### config.mk
export PLATFORM = ihp-sg13g2
export DESIGN_NAME = logic_lut_unit
export DESIGN_NICKNAME = d
export VERILOG_FILES = /design/src/rtl/logic_lut_unit.sv
export SDC_FILE = /design/constraint.sdc
export NUM_CORES = 1
export LEC_CHECK = 0
export BUFFER_PORTS_ARGS = -buffer_cell sg13g2_buf_2
export CORE_MARGIN = 24
export CORE_UTILIZATION = 57
export DETAILED_ROUTE_END_ITERATION = 10
export HOLD_SLACK_MARGIN = 0.1
export MAX_ROUTING_LAYER = Metal4
export PLACE_DENSITY_LB_ADDON = 0.08
export SETUP_SLACK_MARGIN = 0.4
export SLEW_MARGIN = 30
export SYNTH_ARGS = -nofsm -noshare
export SYNTH_HDL_FRONTEND = slang
export SYNTH_SLANG_ARGS = --single-unit
### constraint.sdc
create_clock -name clk -period 1.8 [get_ports clk]
set_clock_uncertainty 0.1 [all_clocks]
set_input_delay 0.36 -clock clk [delete_from_list [all_inputs] [get_ports clk]]
set_output_delay 0.36 -clock clk [all_outputs]
set_load 0.01 [all_outputs]
### src/rtl/logic_lut_unit.sv
// Multi-channel programmable truth-table unit: registered valid/ready datapath,
// with per-channel tables reloaded through a serial config port that commits atomically.
module logic_lut_unit #(
    parameter int N_IN = 3,
    parameter int N_CH = 4,
    parameter logic [(2**N_IN)-1:0] RESET_TT = 8'hF5,
    localparam int CW = (N_CH > 1) ? $clog2(N_CH) : 1
) (
    input  logic                   clk,
    input  logic                   rst,
    input  logic                   in_valid,
    output logic                   in_ready,
    input  logic [N_CH*N_IN-1:0]   in_data,
    output logic                   out_valid,
    input  logic                   out_ready,
    output logic [N_CH-1:0]        out_data,
    input  logic                   cfg_start,
    input  logic [CW-1:0]          cfg_ch,
    input  logic                   cfg_valid,
    input  logic                   cfg_bit,
    output logic                   cfg_busy,
    output logic                   cfg_done
);

    localparam int TW   = 2**N_IN;
    localparam int CNTW = $clog2(TW) + 1;

    // Valid/ready: a transfer happens on a rising edge where valid and ready are
    // both high; valid and its data stay stable until that transfer completes.

    typedef enum logic [1:0] {
        S_IDLE   = 2'd0,
        S_SHIFT  = 2'd1,
        S_COMMIT = 2'd2
    } cfg_state_t;

    cfg_state_t      state_q, state_nxt;
    logic [CW-1:0]   ch_q, ch_nxt;
    logic [CNTW-1:0] cnt_q, cnt_nxt;
    logic [TW-1:0]   shadow_q, shadow_nxt;
    logic            done_q;

    logic [TW-1:0]   tbl_q [N_CH];
    logic [N_CH-1:0] lut_out;
    logic            accept;

    // ------------------------------------------------------------------
    // Config FSM
    // ------------------------------------------------------------------
    always_ff @(posedge clk or posedge rst) begin
        if (rst) begin
            state_q  <= S_IDLE;
            ch_q     <= '0;
            cnt_q    <= '0;
            shadow_q <= '0;
            done_q   <= 1'b0;
        end else begin
            state_q  <= state_nxt;
            ch_q     <= ch_nxt;
            cnt_q    <= cnt_nxt;
            shadow_q <= shadow_nxt;
            done_q   <= (state_q == S_COMMIT);
        end
    end

    always_comb begin
        state_nxt  = state_q;
        ch_nxt     = ch_q;
        cnt_nxt    = cnt_q;
        shadow_nxt = shadow_q;
        case (state_q)
            S_IDLE: begin
                // A start arriving in the cfg_done cycle is dropped on purpose.
                if (cfg_start && !done_q) begin
                    state_nxt  = S_SHIFT;
                    ch_nxt     = cfg_ch;
                    cnt_nxt    = '0;
                    shadow_nxt = '0;
                end
            end
            S_SHIFT: begin
                if (cfg_start) begin
                    ch_nxt     = cfg_ch;
                    cnt_nxt    = '0;
                    shadow_nxt = '0;
                end else if (cfg_valid) begin
                    shadow_nxt = {shadow_q[TW-2:0], cfg_bit};
                    cnt_nxt    = cnt_q + 1'b1;
                    if (cnt_q == CNTW'(TW - 1)) begin
                        state_nxt = S_COMMIT;
                    end
                end
            end
            S_COMMIT: begin
                state_nxt = S_IDLE;
            end
            default: begin
                state_nxt = S_IDLE;
            end
        endcase
    end

    assign cfg_busy = (state_q != S_IDLE);
    assign cfg_done = done_q;

    // ------------------------------------------------------------------
    // Truth tables; an out-of-range channel simply matches no entry.
    // ------------------------------------------------------------------
    always_ff @(posedge clk or posedge rst) begin
        if (rst) begin
            for (int k = 0; k < N_CH; k++) begin
                tbl_q[k] <= RESET_TT;
            end
        end else if (state_q == S_COMMIT) begin
            for (int k = 0; k < N_CH; k++) begin
                if (ch_q == CW'(k)) begin
                    tbl_q[k] <= shadow_q;
                end
            end
        end
    end

    // ------------------------------------------------------------------
    // Datapath
    // ------------------------------------------------------------------
    always_comb begin
        lut_out = '0;
        for (int k = 0; k < N_CH; k++) begin
            lut_out[k] = tbl_q[k][in_data[k*N_IN +: N_IN]];
        end
    end

    // Blocking input during COMMIT keeps every sample on a whole table.
    assign in_ready = (!out_valid || out_ready) && (state_q != S_COMMIT);
    assign accept   = in_valid && in_ready;

    always_ff @(posedge clk or posedge rst) begin
        if (rst) begin
            out_valid <= 1'b0;
            out_data  <= '0;
        end else if (accept) begin
            out_valid <= 1'b1;
            out_data  <= lut_out;
        end else if (out_ready) begin
            out_valid <= 1'b0;
        end
    end

endmodule

# Word level (Yosys, flattened, before mapping)
# Index checks and enable logic that the tools add are counted.
# W data, S select, Z words.
op_classes:
  add_sub_neg: 1
  mul: 0
  div_mod_pow: 0
  magnitude_cmp: 4
  eq_ne: 13
  shifts: 0
  muxes: 26
  bitwise_logic: 0
  reduce_logical: 18
ops:
  columns: ["cell", "count"]
  rows:
  - ["$mux W8", 3]
  - ["$lt A3 B4 Y1 const B", 4]
  - ["$pmux W8 S2", 1]
  - ["$bmux W1 S3", 4]
  - ["$mux W2", 6]
  - ["$mux W4", 3]
  - ["$ne A2 B2 Y1 const B", 6]
  - ["$pmux W2 S2", 2]
  - ["$pmux W4 S2", 1]
  - ["$reduce_and A2 Y1", 4]
  - ["$eq A2 B2 Y1 const B", 3]
  - ["$mux W1", 6]
  - ["$reduce_and A3 Y1", 2]
  - ["$reduce_bool A2 Y1", 3]
  - ["$add A4 B1 Y4 const B", 1]
  - ["$eq A2 B1 Y1 const B", 2]
  - ["$eq A4 B3 Y1 const B", 1]
  - ["$logic_not A2 Y1", 2]
  - ["$reduce_and A4 Y1", 1]
  - ["$logic_and A1 B1 Y1", 3]
  - ["$ne A3 B3 Y1 const B", 1]
  - ["$logic_not A1 Y1", 2]
  - ["$logic_or A1 B1 Y1", 1]
totals:
  ff_bits: 54
  latchBits: 0
  ramBits: 0
  mem_bits_ro: 0
  n_memories: 0

# Longest topological paths before layout
# Gate-level depths: netlist of run 1.
logic_depth:
  depth_word: 5
  ltp_mapped: 7
  ltp_nobuf: 5

# Worst setup path before layout of run 1
# Ideal clock, no wire load.
synth_timing:
  kind: "input -> register"
  startpoint: "in cfg_valid"
  endpoint: "reg cnt_q[3]"
  setup_time_ns: 0.117
  arrival_time_ns: 0.890
  t_required_ns: 1.583
  path_slack_ns: 0.694
  cell_stages: 4
  cell_sequence: "inv_1 nor4_2 a21o_1 a21o_1"
synth_via:
  elab_chain_cells: 2
synth_lines:
  columns: ["element", "line_no", "rtl"]
  rows:
  - ["from (decl)", "19", "input logic cfg_valid,"]
  - ["$ne A3 B3 Y1 (no line)", null, null]
  - ["$reduce_and A3 Y1 (no line)", null, null]
  - ["to (signal assigned)", "60", "cnt_q <= cnt_nxt;"]
  - ["to (decl)", "39", "logic [CNTW-1:0] cnt_q, cnt_nxt;"]
# Every way passes these cells.
# A chain may end at the register's enable or synchronous reset.

# Final worst setup path of run 1
layout_timing:
  startpoint: "reg state_q[1]"
  endpoint: "out in_ready"
layout_via:
  elab_chain_cells: 2
layout_lines:
  columns: ["element", "line_no", "rtl"]
  rows:
  - ["from (decl)", "37", "cfg_state_t state_q, state_nxt;"]
  - ["from (signal assigned)", "58", "state_q <= state_nxt;"]
  - ["$ne A2 B2 Y1", "134", "assign in_ready = (!out_valid || out_ready) && (state_q != S_COMMIT);"]
  - ["$logic_and A1 B1 Y1", "134", null]
  - ["to (decl)", "12", "output logic in_ready,"]
# Every way passes these cells.

==> impl_metrics.tcl, run 1 <==
set metrics [dict create \
    clkTransAtPathRegs_ps 50 \
    tightest_slew_ps 263 \
    min_period_ps 1300 \
    hold_viol 0 \
    fin_util_pct 67.3 \
    synth.net_count 240 \
    antenna_cells 0 \
    seq_area_frac_synth_pct 60.4 \
    vias_per_cell 6.28 \
    synthesis.area_um2 4380 \
    htree_levels 3 \
    clk_latency_ps 230 \
    required_ps 1340 \
    ant_nets 0 \
    r2r-end "tbl_q[12]$_DFFE_PP1P_" \
    reg2reg_depth 5 \
    hp-class "flop to flop" \
    fp.dieW_um 136 \
    finalWeightedCongestion 0.597 \
    endpoint "in_ready" \
    cts.sinks 54 \
    routed_wl_mm 7.30 \
    dieArea_um2 18400 \
    peakVddDrop_uv 4410 \
    slew_headroom_pct 89.5 \
    power.total_mw 2.19 \
    area_growth_pct 11.7 \
    synth_cell_types 27 \
    outcome "complete, no violations" \
    route.detailed.drc 0 \
    cts_hold_buf 0 \
    drt_iter0_markers 130 \
    drive_above_1_share_pct 16.7 \
    track_usage_pct 7.79 \
    cts_root_buffer "buf_4" \
    yosys_warnings 1 \
    drv_fanout 0 \
    fin_area_um2 4890 \
    syn-instance-count 219 \
    grt_pass1_vias 1791 \
    cp-startpoint "state_q[1]$_DFFE_PP0P_" \
    num_vias 1732 \
    placed_cell_area_um2 4690 \
    fillers 357 \
    firstDrtPassIters 4 \
    regArea_um2 2650 \
    period_share_pct 72.2 \
    critical_path.max_fanout 7 \
    tritoncts "built" \
    grt_overflow 0 \
    cp.arrival_ps 840 \
    worst-setup-path-type "flop to primary output" \
    start_util_pct 60.3 \
    fin_nets 297 \
    hpwl_mm 5.54 \
    drv_cap 0 \
    finalSetupTns_ps 0 \
    final_common_cell "dfrbpq_1" \
    p_per_area_nw_per_um2 448 \
    taps 0 \
    io_pins 29 \
    die_y_um 136 \
    coreArea_um2 7260 \
    rsz0062_at_grt "false" \
    clock_path_buffers 2 \
    setup_violations 0 \
    finalMaxSlewViolations 0 \
    end_kind "primary output" \
    grt_max_degree 9 \
    numCtsBuffers 9 \
    antenna_found_initial 0 \
    fmax_mhz 770 \
    syn_area_per_cell_um2 20.0 \
    rr_startpoint "state_q[1]$_DFFE_PP0P_" \
    reg2reg_slack_ps 570 \
    grt_pass1_wl_mm 11.4 \
    start_kind "flop" \
    port_buffers 28 \
    detail_route.wl_per_cell_um 26.4 \
    ys_ff_latch 54 \
    layout_common_cells "dfrbpq_1 (53), buf_2 (28), o21ai_1 (25), buf_1 (25), nand2_1 (22)" \
    leakagePower_nw 172 \
    row_count 22 \
    multi_input_area_um2 1550 \
]
## sequential cells by signal, indices dropped and copies added (netlist names)
signal / count
cnt_q: 4
ch_q: 2
out_valid: 1
state_q: 2
out_data: 4
shadow_q: 8
tbl_q: 32
cfg_done: 1
## critical path, cell delays in order, from the launching register on
cell and delay [ps]:
dfrbpq_1 270, nand2b_2 130, and2_1 120, buf_2 90
## logic make-up (layout without fill, tap and decap cells)
group                  after synthesis  count (layout)  share of synthesized area [%]
AOI/OAI and AO/OA                   56              56                           12.2
buffers and inverters               26              83                           4.19
DFF                                 54              54                           60.4
muxes                               22              22                           10.9
and+or+nand+nor                     61              61                           12.3
## timing repair
| item | CTS | global route |
|---|---|---|
| setup buffers | 0 | 7 |
| endpoints found under the setup margin | 0 | 17 |
| resized for setup | 0 | 2 |
## cell type report
type                    count  share of cell area, %
clock buffers               9                   2.67
repair buffers             53                   8.90
multi-input cells         139                   31.8
clock inverters             2                  0.223
flip-flops and latches     54                   54.1
inverters                  19                   2.30
## Yosys cell counts
library cell	instances	area (um2)
dfrbpq_1	54	2650
o21ai_1	25	227
nand2_1	22	160
a21oi_1	20	181
mux2_1	18	327
inv_1	17	92.5
nor2b_1	11	99.8
nor2_1	9	65.3
a22oi_1	8	86.8
buf_2	4	36.3
mux4_1	4	152
nand2b_1	4	36.3
a21o_1	3	38.1
nand3_1	3	27.2
buf_4	2	29.0
nand3b_1	2	25.4
nor3_1	2	18.1
or3_1	2	25.4
and2_1	1	9.07
buf_1	1	7.26
inv_2	1	7.26
inv_4	1	10.9
nand2_2	1	10.9
nor3_2	1	16.3
nor4_1	1	10.9
nor4_2	1	21.8
or2_2	1	10.9
## metrics by stage
stage | cells | worst slack (ps) | hold WS, ps
2_1_floorplan | 219 | 668 | 157
3_3_place_gp | 258 | 554 | 172
3_5_place_dp | 258 | 458 | 175
4_1_cts | 269 | 413 | 188
5_1_grt | 276 | 421 | 180
6_report | 276 | 501 | 189
## metal layers
| layer | global-route usage (%) | vias to the layer above | wire, um |
|---|---|---|---|
| Metal1 | - | 913 | - |
| Metal2 | 14.8 | 791 | 4040 |
| Metal3 | 8.29 | 28 | 3080 |
| Metal4 | 0.102 | 0 | 181 |
| Metal5 | - | - | 0 |
## power breakdown
part	total (mW)	internal (mW)	switching [mW]
combinational	0.109	0.0533	0.0552
clock	0.436	0.188	0.248
sequential	1.65	1.63	0.0123
total	2.19	1.87	0.316
## worst min path at each step
stage	startpoint	endpoint	cells past startpoint
global route	cfg_ch[0]	ch_q[0]$_DFFE_PP0P_	3
detailed placement	tbl_q[8]$_DFFE_PP1P_	tbl_q[8]$_DFFE_PP1P_	2
floorplan	cnt_q[3]$_DFFE_PP0P_	state_q[1]$_DFFE_PP0P_	1
finish	tbl_q[18]$_DFFE_PP1P_	tbl_q[18]$_DFFE_PP1P_	2
CTS	cfg_ch[0]	ch_q[0]$_DFFE_PP0P_	3
global placement	cnt_q[3]$_DFFE_PP0P_	state_q[1]$_DFFE_PP0P_	1
Power figures use the tool's default switching activity.
==> run 2, diff against run 1 <==
Clock period 1.8 ns to 1.3 ns, I/O delays scaled along.
==> impl_metrics.tcl, run 2 (same netlist as run 1, synthesis figures left out) <==
set metrics [dict create \
    start_kind "flop" \
    grt_pass1_wl_mm 11.9 \
    row_count 22 \
    dieArea_um2 18400 \
    rsz0062_at_grt "true" \
    taps 0 \
    layout_common_cells "dfrbpq_1 (49), buf_2 (39), buf_1 (34)" \
    holdWs_ps 125 \
    port_buffers 28 \
    start_util_pct 60.3 \
    grt_max_degree 9 \
    required_ps 940 \
    placed_cell_area_um2 4770 \
    fin_area_um2 5300 \
    routed_wl_mm 7.66 \
    die_y_um 136 \
    grt_overflow 0 \
    finalSetupTns_ps 0 \
    finalMaxSlewViolations 0 \
    htree_levels 3 \
    hp-class "input pin to flop" \
    detail_route.wl_per_cell_um 25.2 \
    clock_path_buffers 2 \
    area_growth_pct 21.1 \
    peakVddDrop_uv 6090 \
    vias_per_cell 5.91 \
    hpwl_mm 5.51 \
    power.total_mw 3.11 \
    cts_root_buffer "buf_4" \
    clk_latency_ps 230 \
    fillers 321 \
    fin_nets 320 \
    reg2reg_depth 5 \
    outcome "complete, no violations" \
    firstDrtPassIters 4 \
    clkTransAtPathRegs_ps 50 \
    num_vias 1798 \
    coreArea_um2 7260 \
    regMostFlops "tbl_q" \
    tightest_slew_ps 221 \
    critical_path.max_fanout 6 \
    antenna_found_initial 0 \
    multi_input_area_um2 1650 \
    grt_pass1_vias 1829 \
    final_common_cell "dfrbpq_1" \
    cts.sinks 54 \
    worst-setup-path-type "flop to primary output" \
    io_pins 29 \
    numCtsBuffers 9 \
    drive_above_1_share_pct 29.3 \
    period_share_pct 84.0 \
    fp.dieW_um 136 \
    finalWeightedCongestion 0.619 \
    setup_violations 0 \
    drv_cap 0 \
    min_period_ps 1090 \
    route.detailed.drc 0 \
    cp.arrival_ps 730 \
    holdPathStages 2 \
    end_kind "primary output" \
    slew_headroom_pct 91.2 \
    tritoncts "built" \
    antenna_cells 0 \
    p_per_area_nw_per_um2 586 \
    fmax_mhz 916 \
    ant_nets 0 \
    track_usage_pct 8.07 \
    fin_util_pct 73.0 \
    leakagePower_nw 155 \
    top_regs "tbl_q (32), shadow_q (8)" \
    drt_iter0_markers 83 \
    drv_fanout 0 \
    largest_reg_flops 32 \
    regArea_um2 2650 \
    hold_viol 0 \
]
[run 2: what timing repair did]
item / CTS / global route
pin swaps: 5 / 3
gates resized for setup: 23 / 8
setup buffers: 12 / 13
hold buffers: 1 / 0
hold endpoints to repair: 1 / 0
setup endpoints to repair: 53 / 60
cloned: 0 / 0
[run 2: critical path, cell delays in order (launching register included)]
cell and delay [ps]:
dfrbpq_2 220, buf_1 70, or2_2 140, buf_8 80
[run 2: path summary, 6_finish.rpt]
kind,from,endpoint,slack [ps]
worst max-delay path,state_q[1]$_DFFE_PP0P_,cfg_busy,210
worst min-delay path,cfg_ch[1],ch_q[1]$_DFFE_PP0P_,120
worst min register to register,tbl_q[2]$_DFFE_PP1P_,tbl_q[2]$_DFFE_PP1P_,190
worst max register to register,state_q[0]$_DFFE_PP0P_,tbl_q[25]$_DFFE_PP0P_,220
max in group asynchronous,rst,tbl_q[2]$_DFFE_PP1P_,590
min in group asynchronous,rst,cfg_done$_DFF_PP0_,160
[run 2: where the power goes]
group | switching, mW | internal [mW]
logic | 0.0862 | 0.0905
registers | 0.0167 | 2.26
clock network | 0.349 | 0.303
total | 0.452 | 2.66
[run 2: area by class of cell]
| class | count | share of cell area, % |
|---|---|---|
| Clock buffer | 14 | 3.15 |
| Multi-Input combinational cell | 139 | 31.1 |
| Clock inverter | 2 | 0.205 |
| Timing Repair Buffer | 76 | 13.2 |
| Sequential cell | 54 | 50.1 |
| Inverter | 19 | 2.26 |
[run 2: routing by layer]
metal | routed length (um) | part of all wire (%) | vias up | track usage, %
Metal1 | - | - | 972 | -
Metal3 | 3000 | 39 | 26 | 8.42
Metal5 | 0 | 0 | - | -
Metal2 | 4500 | 59 | 800 | 15.7
Metal4 | 162 | 2.1 | 0 | 0
[run 2: metrics by stage]
step	worst slack (ps)	instances
global placement	191	262
detailed placement	135	262
CTS	198	291
floorplan	294	219
finish	208	304
global route	155	304
==> run 3, diff against run 2 <==
Settings changed: ABC_AREA from default to 1, CORE_UTILIZATION 57 to 52.
Clock period 1.3 ns to 0.9 ns, I/O delays scaled along.
==> impl_metrics.tcl, run 3 <==
set metrics [dict create \
    final_common_cell "nand2_1" \
    fin_util_pct 69.5 \
    holdPathStages 3 \
    synth_commonest_cells "nand2_1 (73), dfrbpq_1 (54), o21ai_1 (45), inv_1 (27), nand3_1 (25)" \
    top_regs "tbl_q (32), shadow_q (8)" \
    rsz0062_at_grt "true" \
    cp-startpoint "state_q[0]$_DFFE_PP0P_" \
    tritoncts "built" \
    num_vias 2063 \
    fillers 379 \
    setup_violations 54 \
    drv_fanout 0 \
    cts_root_buffer "buf_4" \
    synth_area_leaders "dfrbpq_1 (59%), nand2_1 (12%), o21ai_1 (9.1%)" \
    peakVddDrop_uv 5520 \
    clk_latency_ps 230 \
    die_y_um 141 \
    track_usage_pct 7.88 \
    finalMaxSlewViolations 0 \
    yosysTopAreaCellShare_pct 58.8 \
    outcome "finished with violations" \
    area_growth_pct 24.3 \
    cp.arrival_ps 1080 \
    hpwl_mm 5.95 \
    placed_cell_area_um2 5110 \
    preCtsSetupSlack_ps -141 \
    detail_route.wl_per_cell_um 21.4 \
    required_ps 900 \
    dieArea_um2 19900 \
    fmax_mhz 924 \
    layout_common_cells "nand2_1 (66), dfrbpq_1 (49), o21ai_1 (45)" \
    cts.sinks 54 \
    reg2reg_depth 7 \
    end_kind "flop" \
    finalWeightedCongestion 0.610 \
    antenna_found_initial 0 \
    vias_per_cell 5.52 \
    finalSetupTns_ps -5390 \
    synth_most_common_cell "nand2_1" \
    synthesis.area_um2 4500 \
    ys_ff_latch 54 \
    yosys_warnings 1 \
    drive_above_1_share_pct 28.1 \
    fin_ws_ps -182 \
    holdWs_ps 22.0 \
    ant_nets 0 \
    grt_max_degree 9 \
    numCtsBuffers 9 \
    route.detailed.drc 0 \
    power.total_mw 4.80 \
    worst-setup-path-type "flop to flop" \
    grt_overflow 0 \
    tightest_slew_ps 202 \
    regMostFlops "tbl_q" \
    fp.dieW_um 141 \
    route.layer.metal2.wl_mm 4.65 \
    htree_levels 3 \
    slew_headroom_pct 92.0 \
    coreArea_um2 8050 \
    wl_metal4_um 90 \
    clkTransAtPathRegs_ps 50 \
    violations "negative setup slack" \
    taps 0 \
    drt_iter0_markers 117 \
    instances_no_fill 374 \
    min_period_ps 1080 \
    syn-instance-count 280 \
    firstDrtPassIters 4 \
    reg2reg_slack_ps -180 \
    syn_area_per_cell_um2 16.1 \
    synth.net_count 301 \
    drv_cap 0 \
    seq_area_frac_synth_pct 58.8 \
    grt_pass1_wl_mm 12.7 \
    critical_path.max_fanout 8 \
    hp-class "input pin to flop" \
    hold_start "cfg_bit" \
    whs_endpoint "shadow_q[0]$_DFFE_PP0P_" \
    hold_viol 0 \
    io_pins 29 \
    leakagePower_nw 189 \
    r2r-end "shadow_q[5]$_DFFE_PP0P_" \
    fin_nets 390 \
    grt_pass1_vias 2119 \
    synth_area_leader_cell "dfrbpq_1" \
    largest_reg_flops 32 \
    multi_input_area_um2 1670 \
    antenna_cells 0 \
    route.metal3.wl_mm 3.27 \
    period_share_pct 120 \
    p_per_area_nw_per_um2 858 \
    port_buffers 28 \
    fin_area_um2 5600 \
    routed_wl_mm 8.00 \
    start_kind "flop" \
    row_count 23 \
    dp_cells 339 \
    synthFlopType "dfrbpq_1" \
    synth_cell_types 19 \
    clock_path_buffers 2 \
    regArea_um2 2650 \
    start_util_pct 55.9 \
    rr_startpoint "state_q[0]$_DFFE_PP0P_" \
]
run 3: changes by cell type after synthesis, sizes merged, moves of 3 or more:
cell	before	now
nand3	3	25
o21ai	25	45
nor2b	11	1
nand2b	4	11
mux4	4	0
a21o	3	0
mux2	18	0
a22oi	8	0
inv	19	29
a21oi	20	11
nand2	23	83
run 3: worst max-delay path, stage by stage, from the launching register on:
cell and delay, ps:
dfrbpq_2 220, inv_4 40, nor3_2 120, inv_2 50, o21ai_1 130, buf_4 170
nand2_2 60, o21ai_1 60
run 3: cell type report:
cell class | instances | share of cell area [%]
sequential | 54 | 47.4
multi-input combinational | 189 | 29.8
timing repair buffer | 86 | 16.0
inverter | 29 | 3.63
clock buffer | 14 | 2.98
clock inverter | 2 | 0.195
run 3: worst max path at each step:
stage | endpoint | slack, ps | cells after the start
2_1_floorplan | shadow_q[0]$_DFFE_PP0P_ | -130 | 7
3_3_place_gp | cnt_q[0]$_DFFE_PP0P_ | -110 | 7
3_5_place_dp | shadow_q[3]$_DFFE_PP0P_ | -140 | 7
4_1_cts | in_ready | -190 | 6
5_1_grt | shadow_q[5]$_DFFE_PP0P_ | -250 | 6
6_report | shadow_q[5]$_DFFE_PP0P_ | -180 | 7
run 3: metal layers:
metal   vias up  part of all wire (%)  GRT usage (%)
Metal4        0                   1.1              0
Metal2      902                    58           14.8
Metal1     1135                     -              -
Metal3       26                    41           8.59
Metal5        -                     0              -
run 3: logic make-up after synthesis:
logic type	count (synthesis)	share of synthesized area [%]
flops	54	58.8
buf+inv	37	5.56
simple gates	131	23.7
compound gates	56	11.3
xor+xnor	2	0.645
run 3: power by group:
part / internal, mW / switching, mW / total (mW)
combinational: 0.209 / 0.240 / 0.449
clock: 0.437 / 0.500 / 0.937
sequential: 3.37 / 0.0456 / 3.41
total: 4.01 / 0.785 / 4.80
run 3: timing repair:
item | 4_1_cts | 5_1_grt
gates resized for setup | 27 | 5
setup buffers | 16 | 3
hold endpoints to repair | 5 | 5
setup endpoints to repair | 85 | 62
pin swaps | 11 | 7
